==> config.mk <==
export PLATFORM = ihp-sg13g2
export DESIGN_NAME = core_div
export DESIGN_NICKNAME = d
export VERILOG_FILES = /design/src/rtl/core_div.sv
export SDC_FILE = /design/constraint.sdc
export NUM_CORES = 1
export LEC_CHECK = 0
export BUFFER_PORTS_ARGS = -buffer_cell sg13g2_buf_1
export CELL_PAD_IN_SITES_DETAIL_PLACEMENT = 0
export CELL_PAD_IN_SITES_GLOBAL_PLACEMENT = 2
export CORE_ASPECT_RATIO = 0.6
export CORE_MARGIN = 18
export CORE_UTILIZATION = 32
export CTS_CLUSTER_SIZE = 8
export DETAILED_ROUTE_END_ITERATION = 8
export GPL_ROUTABILITY_DRIVEN = 0
export PLACE_DENSITY_LB_ADDON = 0.1
export SKIP_CTS_REPAIR_TIMING = 1
export SYNTH_ARGS = -nofsm -noshare
export SYNTH_HDL_FRONTEND = slang
export SYNTH_SLANG_ARGS = --single-unit
==> constraint.sdc <==
create_clock -name clk -period 5.8 [get_ports clk]
set_input_delay 0.29 -clock clk [delete_from_list [all_inputs] [get_ports clk]]
set_output_delay 0.29 -clock clk [all_outputs]
set_load 0.02 [all_outputs]
==> src/rtl/core_div.sv <==
// Multi-cycle signed restoring divider (DIV and fixed-point FDIV) with start/ready and valid/ready handshakes.
// Optional macro CORE_DIV_EARLY_TERM_EN skips leading zero numerator bits at acceptance.
module core_div #(
  parameter int WIDTH = 32,
  parameter int EXT   = 32
) (
  input  logic             clk,
  input  logic             rst,
  input  logic             start,
  output logic             ready,
  input  logic             fdiv,
  input  logic [4:0]       precision,
  input  logic [WIDTH-1:0] dividend,
  input  logic [WIDTH-1:0] divisor,
  output logic [WIDTH-1:0] quotient,
  output logic [WIDTH-1:0] remainder,
  output logic             div_by_zero,
  output logic             result_valid,
  input  logic             result_ready
);

  localparam int NW = WIDTH + EXT;
  localparam int CW = $clog2(NW + 1);

  typedef enum logic [1:0] {IDLE = 2'd0, CALC = 2'd1, DONE = 2'd2} state_t;

  state_t           state_r, state_s;
  logic [NW-1:0]    num_r;
  logic [WIDTH-1:0] quo_r;
  logic [WIDTH-1:0] part_r;
  logic [WIDTH-1:0] dvs_r;
  logic             sign_q_r, sign_r_r;
  logic [CW-1:0]    cnt_r;

  logic [WIDTH-1:0] abs_a_s, abs_b_s;
  logic [NW-1:0]    num_start_s;
  logic [CW-1:0]    cnt_init_s, cnt_start_s;
  logic [WIDTH:0]   trial_s;
  logic [WIDTH-1:0] sub_s;
  logic             ge_s;
  logic [WIDTH-1:0] q_fin_s, r_fin_s;
  logic             zero_div_s;

`ifdef CORE_DIV_EARLY_TERM_EN
  logic [CW-1:0]    lz_s;

  function automatic logic [CW-1:0] clz(input logic [NW-1:0] v);
    clz = CW'(NW);
    for (int i = 0; i < NW; i++) begin
      if (v[i]) clz = CW'(NW - 1 - i);
    end
  endfunction
`endif

  // Operand conditioning at acceptance; the numerator is left-aligned so the
  // first N steps consume exactly |dividend| << precision (or |dividend| in DIV).
  always_comb begin
    abs_a_s     = dividend[WIDTH-1] ? (~dividend + {{(WIDTH-1){1'b0}}, 1'b1}) : dividend;
    abs_b_s     = divisor[WIDTH-1]  ? (~divisor  + {{(WIDTH-1){1'b0}}, 1'b1}) : divisor;
    zero_div_s  = (divisor == {WIDTH{1'b0}});
    cnt_init_s  = fdiv ? (CW'(WIDTH) + CW'(precision)) : CW'(WIDTH);
`ifdef CORE_DIV_EARLY_TERM_EN
    lz_s        = clz({abs_a_s, {EXT{1'b0}}});
    num_start_s = {abs_a_s, {EXT{1'b0}}} << lz_s;
    cnt_start_s = (cnt_init_s > lz_s) ? (cnt_init_s - lz_s) : CW'(1);
`else
    num_start_s = {abs_a_s, {EXT{1'b0}}};
    cnt_start_s = cnt_init_s;
`endif
  end

  // One restoring step plus sign fix-up of the final result.
  always_comb begin
    trial_s = {part_r, num_r[NW-1]};
    ge_s    = (trial_s >= {1'b0, dvs_r});
    sub_s   = trial_s[WIDTH-1:0] - dvs_r;
    q_fin_s = sign_q_r ? (~quo_r + {{(WIDTH-1){1'b0}}, 1'b1}) : quo_r;
    r_fin_s = sign_r_r ? (~part_r + {{(WIDTH-1){1'b0}}, 1'b1}) : part_r;
  end

  // State register.
  always_ff @(posedge clk or posedge rst) begin
    if (rst) state_r <= IDLE;
    else     state_r <= state_s;
  end

  // Next-state logic.
  always_comb begin
    state_s = state_r;
    case (state_r)
      IDLE: begin
        if (start) state_s = zero_div_s ? DONE : CALC;
        else       state_s = IDLE;
      end
      CALC: begin
        if (cnt_r == {CW{1'b0}}) state_s = DONE;
        else                     state_s = CALC;
      end
      DONE: begin
        if (result_ready) state_s = IDLE;
        else              state_s = DONE;
      end
      default: state_s = IDLE;
    endcase
  end

  // Handshake outputs decoded from the state register.
  always_comb begin
    ready        = 1'b0;
    result_valid = 1'b0;
    case (state_r)
      IDLE:    ready = 1'b1;
      CALC:    ready = 1'b0;
      DONE:    result_valid = 1'b1;
      default: ready = 1'b0;
    endcase
  end

  // Datapath: operand capture, iteration and result registers.
  always_ff @(posedge clk or posedge rst) begin
    if (rst) begin
      num_r       <= {NW{1'b0}};
      quo_r       <= {WIDTH{1'b0}};
      part_r      <= {WIDTH{1'b0}};
      dvs_r       <= {WIDTH{1'b0}};
      sign_q_r    <= 1'b0;
      sign_r_r    <= 1'b0;
      cnt_r       <= {CW{1'b0}};
      quotient    <= {WIDTH{1'b0}};
      remainder   <= {WIDTH{1'b0}};
      div_by_zero <= 1'b0;
    end else begin
      case (state_r)
        IDLE: begin
          if (start) begin
            num_r    <= num_start_s;
            quo_r    <= {WIDTH{1'b0}};
            part_r   <= {WIDTH{1'b0}};
            dvs_r    <= abs_b_s;
            sign_q_r <= dividend[WIDTH-1] ^ divisor[WIDTH-1];
            sign_r_r <= dividend[WIDTH-1];
            cnt_r    <= cnt_start_s;
            if (zero_div_s) begin
              quotient    <= {WIDTH{1'b1}};
              remainder   <= dividend;
              div_by_zero <= 1'b1;
            end
          end
        end
        CALC: begin
          if (cnt_r != {CW{1'b0}}) begin
            num_r  <= {num_r[NW-2:0], 1'b0};
            part_r <= ge_s ? sub_s : trial_s[WIDTH-1:0];
            quo_r  <= {quo_r[WIDTH-2:0], ge_s};
            cnt_r  <= cnt_r - CW'(1);
          end else begin
            quotient    <= q_fin_s;
            remainder   <= r_fin_s;
            div_by_zero <= 1'b0;
          end
        end
        DONE: begin
          cnt_r <= cnt_r;
        end
        default: begin
          cnt_r <= {CW{1'b0}};
        end
      endcase
    end
  end

endmodule

==> ihp-sg13g2_excerpts/config.mk <==
# From ihp-sg13g2/config.mk (excerpt)
# A value set with ?= is a default, which the design's own settings replace.
export DONT_USE_CELLS += \
sg13g2_lgcp_1 \
sg13g2_sighold \
sg13g2_slgcp_1 \
sg13g2_dfrbp_2
export IO_PLACER_V ?= Metal2
export IO_PLACER_H ?= Metal3
export MIN_ROUTING_LAYER    ?= Metal2
export MAX_ROUTING_LAYER    ?= Metal5
==> ihp-sg13g2_excerpts/tech.lef <==
# From ihp-sg13g2/lef/sg13g2_tech.lef (excerpt)
LAYER Metal2
  TYPE ROUTING ;
  DIRECTION VERTICAL ;
  PITCH 0.48 ;
  WIDTH 0.20 ;
END Metal2
LAYER Metal3
  TYPE ROUTING ;
  DIRECTION HORIZONTAL ;
  PITCH 0.42 ;
  WIDTH 0.20 ;
END Metal3
LAYER Metal4
  TYPE ROUTING ;
  DIRECTION VERTICAL ;
  PITCH 0.48 ;
  WIDTH 0.20 ;
END Metal4
LAYER Metal5
  TYPE ROUTING ;
  DIRECTION HORIZONTAL ;
  PITCH 0.42 ;
  WIDTH 0.20 ;
END Metal5
# From ihp-sg13g2/lef/sg13g2_stdcell.lef (excerpt)
SITE CoreSite
  CLASS CORE ;
  SIZE 0.48 BY 3.78 ;
END CoreSite
==> ihp-sg13g2_excerpts/setRC.tcl <==
# From ihp-sg13g2/setRC.tcl (excerpt)
# kohm/um and pF/um, for estimates until the routed wires are extracted.
set_layer_rc -layer Metal2 -resistance 2.53519E-03 -capacitance 1.69121E-04
set_layer_rc -layer Metal3 -resistance 1.54329E-03 -capacitance 1.82832E-04
set_layer_rc -layer Metal4 -resistance 6.31424E-04 -capacitance 1.66454E-04
set_layer_rc -layer Metal5 -resistance 6.84051E-04 -capacitance 8.57431E-05
set_wire_rc -signal -resistance 2.07259E-03 -capacitance 1.73072E-04
set_wire_rc -clock -resistance 2.48603E-03 -capacitance 1.44812E-04
==> ihp-sg13g2_excerpts/cells.lib <==
/* An excerpt, not the whole library; the values are those that the flow read. Cells: for some kinds
   of gate, the type with the most total area after synthesis of run 1. It also covers part of the
   worst setup path after layout of run 1. Some of that path's arcs have their delay table, in full.
   Other cells, attributes and tables are omitted. */
/* ihp-sg13g2/lib/sg13g2_stdcell_typ_1p20V_25C.lib */
library (sg13g2_stdcell_typ_1p20V_25C) {
  delay_model : table_lookup;
  capacitive_load_unit (1,pf);
  leakage_power_unit : "1pW";
  time_unit : "1ns";
  voltage_unit : "1V";
  nom_temperature : 25;
  nom_voltage : 1.2;
  operating_conditions (sg13g2_stdcell_typ_1p20V_25C) {
    process : 1;
    temperature : 25;
    voltage : 1.2;
  }
  lu_table_template (TIMING_DELAY_7x7ds1) {
    variable_1 : input_net_transition;
    variable_2 : total_output_net_capacitance;
  }
  cell (sg13g2_buf_1) {
    area : 7.2576;
    cell_leakage_power : 110.317;
    pin (X) {
      direction : "output";
      function : "A";
      timing () {
        related_pin : "A";
        timing_sense : positive_unate;
        timing_type : combinational;
        cell_fall (TIMING_DELAY_7x7ds1) {
          index_1 ("0.0186, 0.0966, 0.174, 0.3294, 0.6408, 1.263, 2.5074");
          index_2 ("0.001, 0.0234, 0.039, 0.0648, 0.108, 0.18, 0.3");
          values ( \
            "0.0526983, 0.107891, 0.142774, 0.200168, 0.296146, 0.455843, 0.722237", \
            "0.0854813, 0.142136, 0.177085, 0.234525, 0.330515, 0.491617, 0.756459", \
            "0.105421, 0.163464, 0.198522, 0.256115, 0.352066, 0.511884, 0.778005", \
            "0.132725, 0.194589, 0.229552, 0.287209, 0.383192, 0.54323, 0.809102", \
            "0.16867, 0.237272, 0.27227, 0.32979, 0.425438, 0.585066, 0.851331", \
            "0.212305, 0.292907, 0.329177, 0.387075, 0.482603, 0.641712, 0.908017", \
            "0.262584, 0.362418, 0.402889, 0.463657, 0.559591, 0.719389, 0.985341" \
          );
        }
      }
    }
    pin (A) {
      direction : "input";
      capacitance : 0.00226339;
    }
  }
  cell (sg13g2_dfrbpq_1) {
    area : 48.9888;
    cell_leakage_power : 510.516;
    pin (Q) {
      direction : "output";
      function : "IQ";
    }
    pin (CLK) {
      direction : "input";
      capacitance : 0.00276968;
    }
    pin (D) {
      direction : "input";
      capacitance : 0.00141962;
    }
    pin (RESET_B) {
      direction : "input";
      capacitance : 0.00508666;
    }
    ff (IQ,IQN) {
      clear : "RESET_B'";
      clocked_on : "CLK";
      next_state : "D";
    }
  }
  cell (sg13g2_nand2_1) {
    area : 7.2576;
    cell_leakage_power : 81.2456;
    pin (Y) {
      direction : "output";
      function : "!(A*B)";
    }
    pin (A) {
      direction : "input";
      capacitance : 0.00288593;
    }
    pin (B) {
      direction : "input";
      capacitance : 0.00297812;
    }
  }
  cell (sg13g2_o21ai_1) {
    area : 9.072;
    cell_leakage_power : 126.64;
    pin (Y) {
      direction : "output";
      function : "!((A1+A2)*B1)";
    }
    pin (A1) {
      direction : "input";
      capacitance : 0.00337155;
    }
    pin (A2) {
      direction : "input";
      capacitance : 0.0033406;
    }
    pin (B1) {
      direction : "input";
      capacitance : 0.00320963;
    }
  }
  cell (sg13g2_or4_1) {
    area : 14.5152;
    pin (X) {
      direction : "output";
      function : "(A+B+C+D)";
      timing () {
        related_pin : "A";
        timing_sense : positive_unate;
        timing_type : combinational;
        cell_fall (TIMING_DELAY_7x7ds1) {
          index_1 ("0.0186, 0.0966, 0.174, 0.3294, 0.6408, 1.263, 2.5074");
          index_2 ("0.001, 0.0234, 0.039, 0.0648, 0.108, 0.18, 0.3");
          values ( \
            "0.186325, 0.273292, 0.314355, 0.376627, 0.47518, 0.635858, 0.90263", \
            "0.21251, 0.299456, 0.341238, 0.403, 0.501472, 0.662333, 0.928837", \
            "0.231399, 0.318971, 0.360401, 0.422785, 0.520952, 0.681753, 0.948369", \
            "0.259576, 0.349301, 0.391453, 0.454151, 0.552887, 0.713769, 0.980452", \
            "0.297874, 0.392412, 0.436033, 0.500334, 0.599201, 0.760749, 1.0277", \
            "0.342544, 0.448359, 0.494647, 0.560988, 0.661532, 0.823234, 1.09098", \
            "0.390952, 0.517973, 0.570618, 0.642783, 0.748923, 0.912335, 1.18113" \
          );
        }
      }
    }
    pin (A) {
      direction : "input";
      capacitance : 0.00258785;
    }
    pin (B) {
      direction : "input";
      capacitance : 0.00249715;
    }
    pin (C) {
      direction : "input";
      capacitance : 0.00246439;
    }
    pin (D) {
      direction : "input";
      capacitance : 0.00238229;
    }
  }
  cell (sg13g2_xnor2_1) {
    area : 14.5152;
    cell_leakage_power : 194.767;
    pin (Y) {
      direction : "output";
      function : "!(A^B)";
    }
    pin (A) {
      direction : "input";
      capacitance : 0.00562179;
    }
    pin (B) {
      direction : "input";
      capacitance : 0.00508831;
    }
  }
}
Yosys cells after proc, flatten, opt, wreduce, memory -nomap -nowiden. Cells that the tools add are included.

Flip-flop bits (word level): 236. Input bits: 74. Word-level logic and storage cells: 76.

Add/subtract/negate cells: 7. Magnitude comparators: 1. Eq/ne operators: 6. Muxes and demuxes: 36. Bitwise operators: 6. Reduce and logical (&&, ||, !) cells: 9.

Operator list (count): $mux W32 (14); $pmux W32 S2 (4); $add A32 B1 Y32 const B (4); $mux W64 (2); $not A32 Y32 (4); $pmux W64 S2 (1); $ge A33 B32 Y1 (1); $logic_not A32 Y1 (1); $sub A32 B32 Y32 (1); $mux W7 (3); $pmux W7 S3 (1); $mux W2 (4); $ne A2 B2 Y1 const B (4); $add A6 B5 Y7 const A (1); $logic_not A7 Y1 (1); $reduce_bool A7 Y1 (1); $sub A7 B1 Y7 const B (1); $pmux W2 S3 (1); $reduce_and A3 Y1 (2); $mux W1 (5); $reduce_and A4 Y1 (1); $eq A2 B1 Y1 const B (1); $eq A2 B2 Y1 const B (1); $logic_not A2 Y1 (1); 5 further kinds (5).

Logic depth before layout (Yosys ltp). Gate-level depths: netlist of run 1.

Depth after elaboration: 5. Mapped depth: 18. Depth with buffers taken out: 12.

Worst setup path after synthesis of run 1. No wires, ideal clock.

Kind: in2reg. From: in divisor[1]. To: reg quotient[0]. Data arrival time: 2454 ps. Required time: 5681 ps. Slack: 3227 ps. Cell stages on the path: 18. Cell sequence: buf_4 > or4_1 > buf_2 > nor4_2 > nand4_1 > nor4_2 > nand3b_1 > buf_4 > nor4_2 > nor2b_2 > nand3_1 > or3_1 > buf_4 > nor4_2 > nor2_2 > buf_8 > buf_16 > mux2_1.

Word-level cells in the longest chain between the ends: 3.

Ends and longest elaborated chain: from (decl) (line 14) `input logic [WIDTH-1:0] divisor,`; $logic_not A32 Y1 (line 60) `zero_div_s = (divisor == {WIDTH{1'b0}});`; $ne A2 B2 Y1 (no source line); $reduce_and A4 Y1 (no source line); to (signal assigned) (line 129) `quotient <= {WIDTH{1'b0}};`; to (signal assigned) (line 144) `quotient <= {WIDTH{1'b1}};`; to (signal assigned) (line 157) `quotient <= q_fin_s;`; to (decl) (line 15) `output logic [WIDTH-1:0] quotient,`.

No other way between the ends. A chain may end at the register's enable or synchronous reset.

Worst setup path after layout of run 1.
From: in divisor[0]. To: reg remainder[20].

Word-level cells in the longest chain between the ends: 3.

Ends and longest elaborated chain: $logic_not A32 Y1 (line 60); $ne A2 B2 Y1 (no source line); $reduce_and A4 Y1 (no source line); to (signal assigned) (line 130) `remainder <= {WIDTH{1'b0}};`; to (signal assigned) (line 145) `remainder <= dividend;`; to (signal assigned) (line 158) `remainder <= r_fin_s;`; to (decl) (line 16) `output logic [WIDTH-1:0] remainder,`.

No other way between the ends.

Use of the excerpt's cells after synthesis of run 1.
Cells by type: dfrbpq_1 (count 204, area of all instances 9993.7 um2); o21ai_1 (count 232, area of all instances 2104.7 um2); nand2_1 (count 232, area of all instances 1683.8 um2); xnor2_1 (count 102, area of all instances 1480.6 um2); buf_1 (count 176, area of all instances 1277.3 um2); or4_1 (count 6, area of all instances 87.1 um2); types not in the excerpt (28) (count 755, area of all instances 8021.0 um2); all cells (count 1707, area of all instances 24648.2 um2).

Worst setup path after layout of run 1, arc by arc. Loads are pin plus wire capacitance. Wire resistance can move a delay away from a plain table lookup.

Kind: in2reg. Arrival at the input port: 0.2900 ns.

Arc by arc: buf_1 (pins A to X, transitions fall to fall, wire delay to the input 0.0000 ns, input transition 0.0001 ns, fanout 5, output load 0.0203 pF, cell delay 0.0920 ns); or4_1 (pins A to X, transitions fall to fall, wire delay to the input 0.0002 ns, input transition 0.0705 ns, fanout 3, output load 0.0160 pF, cell delay 0.2618 ns); nor4_2 (pins D to Y, transitions fall to rise, wire delay to the input 0.0003 ns, input transition 0.0848 ns, fanout 3, output load 0.0127 pF, cell delay 0.1538 ns); nand4_1 (pins D to Y, transitions rise to fall, wire delay to the input 0.0002 ns, input transition 0.1657 ns, fanout 3, output load 0.0121 pF, cell delay 0.2170 ns); nor4_2 (pins D to Y, transitions fall to rise, wire delay to the input 0.0001 ns, input transition 0.1720 ns, fanout 4, output load 0.0219 pF, cell delay 0.2354 ns); nand3b_1 (pins B to Y, transitions rise to fall, wire delay to the input 0.0005 ns, input transition 0.2446 ns, fanout 7, output load 0.0487 pF, cell delay 0.4377 ns); nor4_2 (pins C to Y, transitions fall to rise, wire delay to the input 0.0024 ns, input transition 0.4241 ns, fanout 2, output load 0.0098 pF, cell delay 0.2266 ns); nor2b_2 (pins B_N to Y, transitions rise to rise, wire delay to the input 0.0001 ns, input transition 0.1844 ns, fanout 3, output load 0.0113 pF, cell delay 0.1749 ns); nand3_1 (pins C to Y, transitions rise to fall, wire delay to the input 0.0001 ns, input transition 0.0663 ns, fanout 3, output load 0.0120 pF, cell delay 0.1408 ns); or3_1 (pins C to X, transitions fall to fall, wire delay to the input 0.0002 ns, input transition 0.1199 ns, fanout 4, output load 0.0238 pF, cell delay 0.2246 ns); nor4_2 (pins D to Y, transitions fall to rise, wire delay to the input 0.0007 ns, input transition 0.0943 ns, fanout 2, output load 0.0123 pF, cell delay 0.1547 ns); nor2_2 (pins B to Y, transitions rise to fall, wire delay to the input 0.0002 ns, input transition 0.1748 ns, fanout 8, output load 0.0726 pF, cell delay 0.1879 ns); buf_1 (pins A to X, transitions fall to fall, wire delay to the input 0.0046 ns, input transition 0.1744 ns, fanout 4, output load 0.0224 pF, cell delay 0.1608 ns); buf_1 (pins A to X, transitions fall to fall, wire delay to the input 0.0001 ns, input transition 0.0796 ns, fanout 6, output load 0.0388 pF, cell delay 0.1687 ns); buf_1 (pins A to X, transitions fall to fall, wire delay to the input 0.0007 ns, input transition 0.1253 ns, fanout 7, output load 0.0549 pF, cell delay 0.2194 ns); mux2_1 (pins S to X, transitions fall to rise, wire delay to the input 0.0016 ns, input transition 0.1746 ns, fanout 1, output load 0.0040 pF, cell delay 0.1789 ns).

Data arrival time: 3.5370 ns. Required time: 5.9356 ns. Slack: 2.3986 ns.

==> results, run 1 <==
- The run finished with clean final reports.
- The total nets after synthesis is roughly 1800.
- The global-route wire length before repair is between 80000 and 90000 um.
- The final hold violation count was 0.
- For this run, the leading register cell type out of synthesis is dfrbpq_1.
- The worst-case IR drop observed on VDD is ~3.0 mV.
- The master cell of the clock root buffer is buf_16.
- The clock insertion delay at the later pin of the skew report is around 0.26 ns.
- Clock skew on the completed layout was measured at roughly 0.0094 ns.
- The post-detailed-placement cell area is around 0.025 mm2.
- The register area share after synthesis is roughly two fifths.
- The horizontal die dimension is approximately 390 um.
- Counting every instance in the synthesized netlist gives 1707.
- The slowest cell on the critical path is nand3b_1.
- The floorplan step set the die height to roughly 250 um.
- The worst hold slack across all endpoints is approximately 0.23 ns.
- In this run the tool buffered the top-level ports with between 100 and 150 buffer cells.
- Traced cell by cell, the critical path runs through buf_1 > or4_1 > nor4_2 > nand4_1 > nor4_2 > nand3b_1 > nor4_2 > nor2b_2 > nand3_1 > or3_1 > nor4_2 > nor2_2 > buf_1 > buf_1 > buf_1 > mux2_1.
- Averaged over all synthesized cells, the footprint is approximately 14 um2.
- At the pin with the least slew margin, the transition time is approximately 0.65 ns.
- For this run, the slowest stage of the critical path takes between 0.4 and 0.5 ns.
- Across all layers, the routed design uses approximately 11000 vias.
- Counting every sink on the clock net gives 204.
- TritonCTS built the clock tree.
- The top cell types in the final layout, fill and taps aside, are buf_1, o21ai_1, nand2_1, dfrbpq_1, xnor2_1.
- Entering global routing, the biggest net connects 9 pins.
- For the worst setup path, the data required time is a little under 6 ns.
- The minimum clock period is ~3.4 ns.
- The final max-slew violation count was 0.
- The number of clock buffers inserted by TritonCTS is 31.
- Wires add up to between 50000 and 60000 um.
- For this run, the total global-route usage over all layers was measured as ~7.5%.
- From synthesis to final layout, the design area changed by 7.65%.
- Across the run, the number of max-cap violations was 0.
- Setup repair after global routing left no endpoint under its margin.
- The average wire per cell in the routed design is 31.0 um.
- The internal power of the cells totals between 0.002 and 0.003 W.
- The upper clock frequency limit is a little under 300 MHz.
- The first detailed-routing pass took 4 iterations.
- The ratio of routed vias to standard cells is roughly 6.1.
- For this run, the number of Yosys warnings is 1.
- Combinational cells account for roughly 2.8% of the total power.
- Once the floorplan was initialized, standard cells occupied about a third of the core.
- The max-fanout violation count is 0.
- Setup violations remaining at the end of the flow were counted as 0.
- At the end of the flow the core is filled with cells to 35.1%.
- The maximum net fanout on the critical path is 8.
- The number of buffers between clock root and the deepest sink is 3.
- After floorplanning, the core was sized to cover roughly 0.076 mm2.
- In this run, synthesis produced a sequential element count of around 200.
- The endpoint class of the critical path is a flip-flop.
- In this run the power spent charging and discharging nets is around 0.00052 W.
- 0 antenna diodes ended up in the layout.
- At the end of the flow, the number of nets in the layout was 1904.
- The H-tree was split into 2 levels.
- After synthesis the cells add up to 0.0246 mm2.
- The element type at the critical path start is an input port.
- The via count of the first global-routing pass was 12400.
- Of the total power, the share spent switching nets is between 10% and 20%.
- The post-route antenna net violation count is 0.
- The initial antenna violation count is 0.
- The headroom to the max-slew limit is between 70% and 80%.
- The library cell used most frequently in the layout, excluding fill and tap cells, is buf_1.
- The data arrival at the endpoint of the critical path is around 3.5 ns.
- In this run the worst hold path is classified as input port to flip-flop.
- The final cell area excluding filler cells is about 0.027 mm2.
- By startpoint and endpoint, the worst setup path is classified as input port to flip-flop.
- The sequential cell fraction of total power is between 50% and 60%.
- The power density over the cells is 122 mW/mm2.
- Cells with a size suffix above 1 make up ~2.2% of the layout.
- The sum of negative setup slack is 0 ns.
- The count of routing violations after the opening detailed-route iteration is slightly below 500.
- The post-route fraction of the period consumed by the critical path is between 50% and 60%.
- The post-layout total power is roughly 0.0032 W.
- After global routing the overflow that remains totals 0.
- 141 I/O pins were placed.
- The clock-pin slew reported for the worst setup and hold paths after clock tree synthesis is 0.03 ns.
- The total leakage power is 3180 nW.
- Across the placement rows, the number of tap cells is 0.
- Detailed placement finished with a half-perimeter wire length of between 40000 and 50000 um.
- The residual DRC count is 0.
- The count of different cell masters after synthesis is 34.
- The row count is 56.
- The full die area is between 0.09 and 0.1 mm2.
- In this run, the clock network consumes around two fifths of the power.
area by class of cell:
class	instances	area, um2
clock buffers	33	1500
clock inverters	1	10.9
fillers	4994	49200
inverters	79	430
multi-input cells	1224	12500
flip-flops and latches	204	9990
repair buffers	290	2100
logic make-up (layout without fill, tap and decap cells):
logic type      count (synthesis)  after routing  synth area share (%)
buf+inv                       279            403                  8.75
compound gates                347            347                  13.4
xor+xnor                      183            183                  10.8
simple gates                  625            625                  21.5
flops                         204            204                  40.5
mux                            69             69                  5.08
stage by stage:
step | setup WS, ns | instances
6_report | 2.40 | 1831
5_1_grt | 1.96 | 1831
4_1_cts | 2.32 | 1831
3_5_place_dp | 2.06 | 1797
3_3_place_gp | 2.16 | 1797
2_1_floorplan | 1.84 | 1707
power groups by stage:
stage               combinational [W]  sequential (W)  clock [W]
floorplan                   0.0000520         0.00190          0
global placement            0.0000916         0.00188          0
detailed placement          0.0000914         0.00188          0
CTS                         0.0000921         0.00186    0.00131
global route                 0.000101         0.00186    0.00137
finish                      0.0000895         0.00186    0.00129
worst paths after layout:
check                      cells after the start                   from  slack (ns)                   endpoint
setup reg to reg                              15  part_r[6]$_DFFE_PP0P_        2.40      part_r[7]$_DFFE_PP0P_
max in group asynchronous                      8                    rst        3.90       dvs_r[9]$_DFFE_PP0P_
setup / recovery                              16             divisor[0]        2.40  remainder[20]$_DFFE_PP0P_
hold / removal                                 3           result_ready        0.23       state_r[1]$_DFF_PP0_
min in group asynchronous                      2                    rst        0.40    quotient[6]$_DFFE_PP0P_
hold reg to reg                                2  num_r[33]$_DFFE_PP0P_        0.28      num_r[33]$_DFFE_PP0P_
routing by layer:
metal   up-vias  GRT usage, %  wire (um)
Metal1     5999             -          -
Metal2     5176          15.8      26900
Metal3       53          14.2      29500
Metal4        2             0        402
Metal5        -             0          7
cell usage after synthesis, types with 15 or more instances:
cell / count / share of area, %
dfrbpq_1: 204 / 41
and2_1: 17 / 0.63
xor2_1: 81 / 4.8
nand2b_1: 46 / 1.7
inv_1: 79 / 1.7
a221oi_1: 15 / 0.88
nand2_1: 232 / 6.8
nor2_1: 100 / 2.9
nor2b_1: 48 / 1.8
o21ai_1: 232 / 8.5
xnor2_1: 102 / 6.0
nand3_1: 73 / 2.7
a21oi_1: 77 / 2.8
buf_1: 176 / 5.2
mux2_1: 69 / 5.1
nor3_1: 28 / 1.0
nor4_1: 18 / 0.80
or2_1: 18 / 0.66
registers in the layout, indices dropped and copies added (netlist names):
name,count
num_r,32
sign_r_r,1
quo_r,32
dvs_r,32
quotient,32
remainder,32
part_r,32
cnt_r,7
div_by_zero,1
sign_q_r,1
state_r,2
worst max-delay path: cells and delay by family:
family,cells,cell delay (ns)
buffers and inverters,4,0.64
muxes,1,0.18
and+or+nand+nor,11,2.41
(Power assumes the default switching activity.)
==> run 2: changes to the inputs <==
==> constraint.sdc (replaced) <==
create_clock -name clk -period 3.48 [get_ports clk]
set_input_delay 0.174 -clock clk [delete_from_list [all_inputs] [get_ports clk]]
set_output_delay 0.174 -clock clk [all_outputs]
set_load 0.02 [all_outputs]
==> results, run 2 (synthesis gave the netlist of run 1 again) <==
- The path type of the worst setup path is input port to flip-flop.
- The routed design uses about 380 um of Metal4 wire.
- The post-route antenna net violation count is 0.
- The final hold violation count came to 0.
- Using the TritonRoute via totals, the vias-per-cell ratio works out to 6.09.
- Detailed placement ended at an HPWL of around 46000 um.
- Wires add up to 56900 um.
- The minimum clock period is between 2 and 3 ns.
- The post-route fraction of the period consumed by the critical path is 84.0%.
- The global-route congestion overflow total is 0.
- The via count of the first global-routing pass came to roughly 12000.
- The relative contribution of the clock network to total power is 39.7%.
- The number of tap instances is 0.
- The slew at the pin closest to its max-slew limit is 0.474 ns.
- The finished layout holds roughly 1800 standard cells, fillers aside.
- Once the floorplan was initialized, standard cells occupied 32.6% of the core.
- The initial antenna violation count is 0.
- The floorplan has 56 rows.
- At the worst endpoint, the arrival time is approximately 3 ns.
- The critical path contains buffers and inverters numbering 3 combined.
- Of the total power, the share spent switching nets is about 16%.
- CTS placed an instance of buf_16 at the clock tree root.
- The max-fanout violation count is 0.
- The final-report setup violation count is 0.
- Wire segments on Metal3 add up to approximately 30000 um in the final route.
- The worst hold path belongs to the class input port to flip-flop.
- Per report_power, the combinational group accounts for under 10% of the total.
- The net count of the finished layout is around 1900.
- The internal power of the cells totals roughly 0.0045 W.
- Dividing the detail-routed wire length by the instance count gives 30.8 um.
- The slowest cell on the critical path is nand3b_1.
- Measured against its own limit, the worst slew margin works out to approximately four fifths.
- Across the VDD grid, the largest voltage drop is 25.3 mV.
- The top cell family by delay on the critical path is simple AND/OR/NAND/NOR gates.
- The number of buffers between clock root and the deepest sink is 3.
- The critical path's most frequent cell is nor4_2.
- The post-route clock skew is between 0.008 and 0.009 ns.
- The run finished with clean final reports.
- TritonCTS built the clock tree.
- The repair_antennas step left the layout with diodes totalling 0.
- The residual DRC count is 0.
- The floorplan core area is roughly 0.076 mm2.
- In this run the static leakage power is 3180 nW.
- For this block, the initial DRC count from the detailed router was 485.
- The upper clock frequency limit is 342 MHz.
- Entering global routing, the biggest net connects 9 pins.
- In this run the power density over the cells is 202 mW/mm2.
- Clock tree synthesis found a total of 204 sinks.
- The first TritonRoute pass finished after 5 iterations.
- The switching power of the nets is ~0.00085 W.
- Adding up every negative setup slack in the final design gives 0 ns.
- The H-tree level count is 2.
- Per report_power, the sequential group accounts for between 50% and 60% of the total.
- For this block, wires on Metal2 add up to approximately 27000 um.
- The delay contributed by the slowest stage of the critical path is 0.30 ns.
- The overall routing resource usage is around 7.5%.
- Setup repair after global routing left no endpoint under its margin.
- The full die area is 0.0990 mm2.
- During placement, the flow inserted port buffers numbering 140.
- In this run the vertical extent of the chip is roughly 250 um.
- The endpoint class of the critical path is a flip-flop.
- The top cell types in the final layout, fill and taps aside, are buf_1, o21ai_1, nand2_1, dfrbpq_1, xnor2_1.
- The worst hold slack across all endpoints is ~0.11 ns.
- The maximum net fanout on the critical path is 8.
- The number of clock buffers added by TritonCTS is 31.
- The final max-slew violation count is 0.
- The later pin in the worst-skew pair is clocked with a latency of 0.26 ns.
- During I/O placement, the number of pins put on the boundary was approximately 140.
- The horizontal die dimension is 394 um.
- The library cell used most frequently in the layout, excluding fill and tap cells, is buf_1.
- The clock-pin slew reported for the worst setup and hold paths after clock tree synthesis is 0.02 ns.
- The tool flagged a number of max-cap violations equal to 0.
- In this run, placement finished with an instance count of 1812.
- The signal on the critical path passes through buf_1 > or4_1 > nor4_2 > nand4_1 > nor4_2 > nand3b_1 > nor4_2 > nor2b_2 > nand3_1 > or3_1 > nor4_2 > nor2_2 > buf_1 > buf_2 > mux2_1.
- The routed layout has 11200 vias.
- Cells with a size suffix above 1 make up under 10% of the layout.
- The first global-routing pass estimated 86700 um of wire.
- The synthesis-to-layout area growth is 8.32%.
- The element type at the critical path start is an input port.
- The worst path required time is between 3 and 4 ns.
-- run 2: changes by cell type in the layout (fill, tap and decap cells not counted), sizes merged --
cell	previous run	this run
buf	323	338
-- run 2: metal layers --
metal   track usage [%]  share of wire, %  up-vias
Metal5                0                 0        -
Metal4                0              0.66        0
Metal3             14.4                52       55
Metal2             15.5                47     5134
Metal1                -                 -     6048
-- run 2: worst min-delay path: stages --
cell and delay [ns]:
buf_1 0.05, nand2b_1 0.06, nand2_1 0.04
-- run 2: final timing paths --
kind	start	to	slack, ns	cells after the start
max in group asynchronous	rst	part_r[25]$_DFFE_PP0P_	2.27	6
min in group asynchronous	rst	quo_r[1]$_DFFE_PP0P_	0.22	2
worst min register to register	num_r[43]$_DFFE_PP0P_	num_r[43]$_DFFE_PP0P_	0.28	2
worst max-delay path	divisor[0]	remainder[1]$_DFFE_PP0P_	0.56	15
worst min-delay path	result_ready	state_r[1]$_DFF_PP0_	0.11	3
worst max register to register	quo_r[0]$_DFFE_PP0P_	quotient[31]$_DFFE_PP0P_	0.60	12
-- run 2: final cells by class --
type / count / area, um2
Fill cell: 5006 / 49000
Clock inverter: 1 / 10.9
Multi-Input combinational cell: 1224 / 12500
Clock buffer: 33 / 1500
Inverter: 79 / 432
Timing Repair Buffer: 305 / 2270
Sequential cell: 204 / 9990
-- run 2: power by group through the flow --
stage	sequential, W	clock, W	combinational [W]
after floorplan	0.00314	0	0.0000866
after global placement	0.00313	0	0.000151
after detailed placement	0.00313	0	0.000151
after CTS	0.00311	0.00217	0.000152
after global routing	0.00310	0.00227	0.000166
final	0.00311	0.00214	0.000148
-- run 2: through the flow --
stage                     util [%]  total power, W  area (um2)  setup slack, ns
final                         35.3         0.00540       26700            0.555
after global routing          35.3         0.00554       26700            0.258
after detailed placement      33.3         0.00328       25200            0.208
after CTS                     35.3         0.00543       26700            0.511
after global placement        33.3         0.00328       25200            0.316
after floorplan                  -         0.00323       24700             1.02
==> run 3: changes to the inputs <==
==> constraint.sdc (replaced) <==
create_clock -name clk -period 2.85 [get_ports clk]
set_input_delay 0.1425 -clock clk [delete_from_list [all_inputs] [get_ports clk]]
set_output_delay 0.1425 -clock clk [all_outputs]
set_load 0.02 [all_outputs]
==> results, run 3 (synthesis gave the netlist of run 1 again) <==
- The vias after detailed routing is 11500.
- The path type of the worst setup path is input port to flip-flop.
- In this run the register-to-register setup slack is approximately 0.36 ns.
- The endpoint class of the critical path is a flip-flop.
- The floorplan has 56 rows.
- The net count reported at finish is about 2000.
- The maximum net fanout on the critical path is 3.
- The area growth from synthesis to layout is 10.7%.
- The reg-to-reg critical path endpoint is remainder[31]$_DFFE_PP0P_.
- The global-route wire length before repair is a little under 90000 um.
- In the layout the commonest cells are buf_1, o21ai_1, nand2_1, dfrbpq_1, xnor2_1.
- The clock reaches the later pin of the worst-skew pair after approximately 0.26 ns.
- The post-route antenna net violation count is 0.
- The largest vdd supply drop is 3.76 mV.
- Global routing used 7.71% of the available tracks.
- The number of clock buffers inserted by TritonCTS is 31.
- The CTS tree is built.
- Before antenna repair, the detailed router went through 4 iterations.
- The analysis attributes to cell leakage a power of ~3100 nW.
- The max-fanout violation count came to 0.
- The worst pin sits at a relative slew slack of 82.8%.
- The number of cells on the worst reg-to-reg path is 12.
- STA classifies the critical path startpoint as an input port.
- The via count of the first global-routing pass is about 13000.
- The initial antenna violation count is 0.
- After clock tree synthesis, the clock-pin slew on the worst setup and hold paths is around 0.030 ns.
- The worst path required time is approximately 3 ns.
- The library cell used most frequently in the layout, excluding fill and tap cells, is buf_1.
- In this run the worst setup path begins at divisor[2].
- The post-route fraction of the period consumed by the critical path is between 90% and 100%.
- Global routing finished with a remaining overflow of 0.
- The final max-slew violation count is 0.
- For this design the ratio of total power to cell area is 242 mW/mm2.
- For the pin with the worst max-slew slack, the measured transition is approximately 0.43 ns.
- In the final layout, the share of cells above drive strength 1 is under 10%.
- The worst register-to-register path begins at part_r[1]$_DFFE_PP0P_.
- The post-route clock skew is about 0.0070 ns.
- The H-tree level count is 2.
- The final hold violation count was 0.
- For this configuration, the core starts out at a cell density of about a third.
- The average wire per cell in the routed design is approximately 30 um.
- Max-cap violations in this run came to 0.
- The run finished with clean final reports.
- The full die area is approximately 0.099 mm2.
- 0 antenna diodes ended up in the layout.
- For this run, the top clock speed supported by timing is between 300 and 400 MHz.
- Detailed placement ended at an HPWL of 48000 um.
- The filler cells instantiated in the layout total 5014.
- The capturing element of the worst setup path is dvs_r[17]$_DFFE_PP0P_.
- The number of tap instances is 0.
- The vertical extent of the die is approximately 250 um.
- The finished layout holds 1909 standard cells, fillers aside.
- Counting tap cells, the placed design contains a total of approximately 1900 instances.
- The number of clock sinks seen by CTS is 204.
- The post-route worst setup slack is approximately 0.22 ns.
- The master cell of the clock root buffer is buf_16.
- The minimum clock period is between 2 and 3 ns.
- The die is 394 um wide.
- The detailed router finished its first iteration with roughly 430 violations.
- The final-report setup violation count is 0.
- The largest net degree at the start of global routing is 9.
- The sum of negative setup slack is 0 ns.
- For the worst setup path, the data arrival time is roughly 2.8 ns.
- The total length of routed wires is 58600 um.
- The number of port buffers is 140.
- Using the TritonRoute via totals, the vias-per-cell ratio works out to 6.03.
- The worst slack at placement is -0.0446 ns.
- The clock passes through at most 3 buffers.
- The floorplan core area is 0.0757 mm2.
- After detailed routing, the number of remaining DRC violations is 0.
- The worst min-delay path category is input port to flip-flop.
- For this design the top-level I/O count stands at around 140.
## run 3: cell count changes in the layout (fill, tap and decap cells not counted)
| cell | previous run | this run |
|---|---|---|
| buf_1 | 292 | 338 |
| buf_2 | 9 | 17 |
| buf_8 | 1 | 6 |
| buf_4 | 3 | 7 |
| nor4_1 | 18 | 17 |
| nor4_2 | 4 | 5 |
## run 3: power by group
group / internal [W] / switching, W
sequential: 0.00379 / 0
combinational: 0.0000647 / 0.000120
clock: 0.00169 / 0.000933
total: 0.00555 / 0.00105
## run 3: worst max-delay path: stages
cell and delay, ns:
buf_1 0.08, or4_1 0.24, nor4_2 0.14, nand4_1 0.17, nor4_2 0.25, buf_1 0.12
buf_1 0.07, buf_1 0.06, buf_1 0.06, buf_1 0.07, buf_1 0.07, buf_1 0.06
buf_1 0.06, buf_1 0.06, buf_1 0.06, buf_1 0.06, buf_1 0.06, buf_1 0.06
buf_1 0.06, buf_1 0.06, buf_1 0.06, buf_1 0.10, nand2b_1 0.10, nor3_1 0.15
nand2b_1 0.09, nand2_1 0.06, xor2_1 0.12, o21ai_1 0.07
## run 3: metrics by stage
stage / util (%) / total power (W) / instance area (um2) / hold WS, ns
detailed placement: 33.9 / 0.00401 / 25600 / 0.278
global route: 36.1 / 0.00677 / 27300 / 0.0746
finish: 36.1 / 0.00660 / 27300 / 0.0978
CTS: 35.9 / 0.00665 / 27100 / 0.0544
floorplan: - / 0.00394 / 24700 / 0.263
global placement: 33.9 / 0.00401 / 25600 / 0.274
## run 3: worst min-delay path by stage
stage / from / to / slack [ns] / depth (start not counted)
after floorplan: num_r[33]$_DFFE_PP0P_ / num_r[33]$_DFFE_PP0P_ / 0.26 / 2
after detailed placement: num_r[39]$_DFFE_PP0P_ / num_r[39]$_DFFE_PP0P_ / 0.28 / 2
after global routing: precision[1] / cnt_r[1]$_DFFE_PP0P_ / 0.07 / 3
after global placement: num_r[33]$_DFFE_PP0P_ / num_r[33]$_DFFE_PP0P_ / 0.27 / 2
final: precision[1] / cnt_r[1]$_DFFE_PP0P_ / 0.1 / 3
after CTS: precision[1] / cnt_r[1]$_DFFE_PP0P_ / 0.05 / 3
## run 3: per-layer routing
| layer | wire length [um] | track usage, % |
|---|---|---|
| Metal4 | 187 | 0 |
| Metal5 | 0 | 0 |
| Metal3 | 31000 | 15.0 |
| Metal2 | 27400 | 15.8 |
## run 3: final cells by class
| type | count | area (um2) | share of cell area (%) |
|---|---|---|---|
| inverters | 79 | 432 | 1.58 |
| repair buffers | 368 | 2850 | 10.4 |
| flip-flops and latches | 204 | 9990 | 36.6 |
| clock buffers | 33 | 1500 | 5.48 |
| clock inverters | 1 | 10.9 | 0.0399 |
| multi-input cells | 1224 | 12500 | 45.8 |
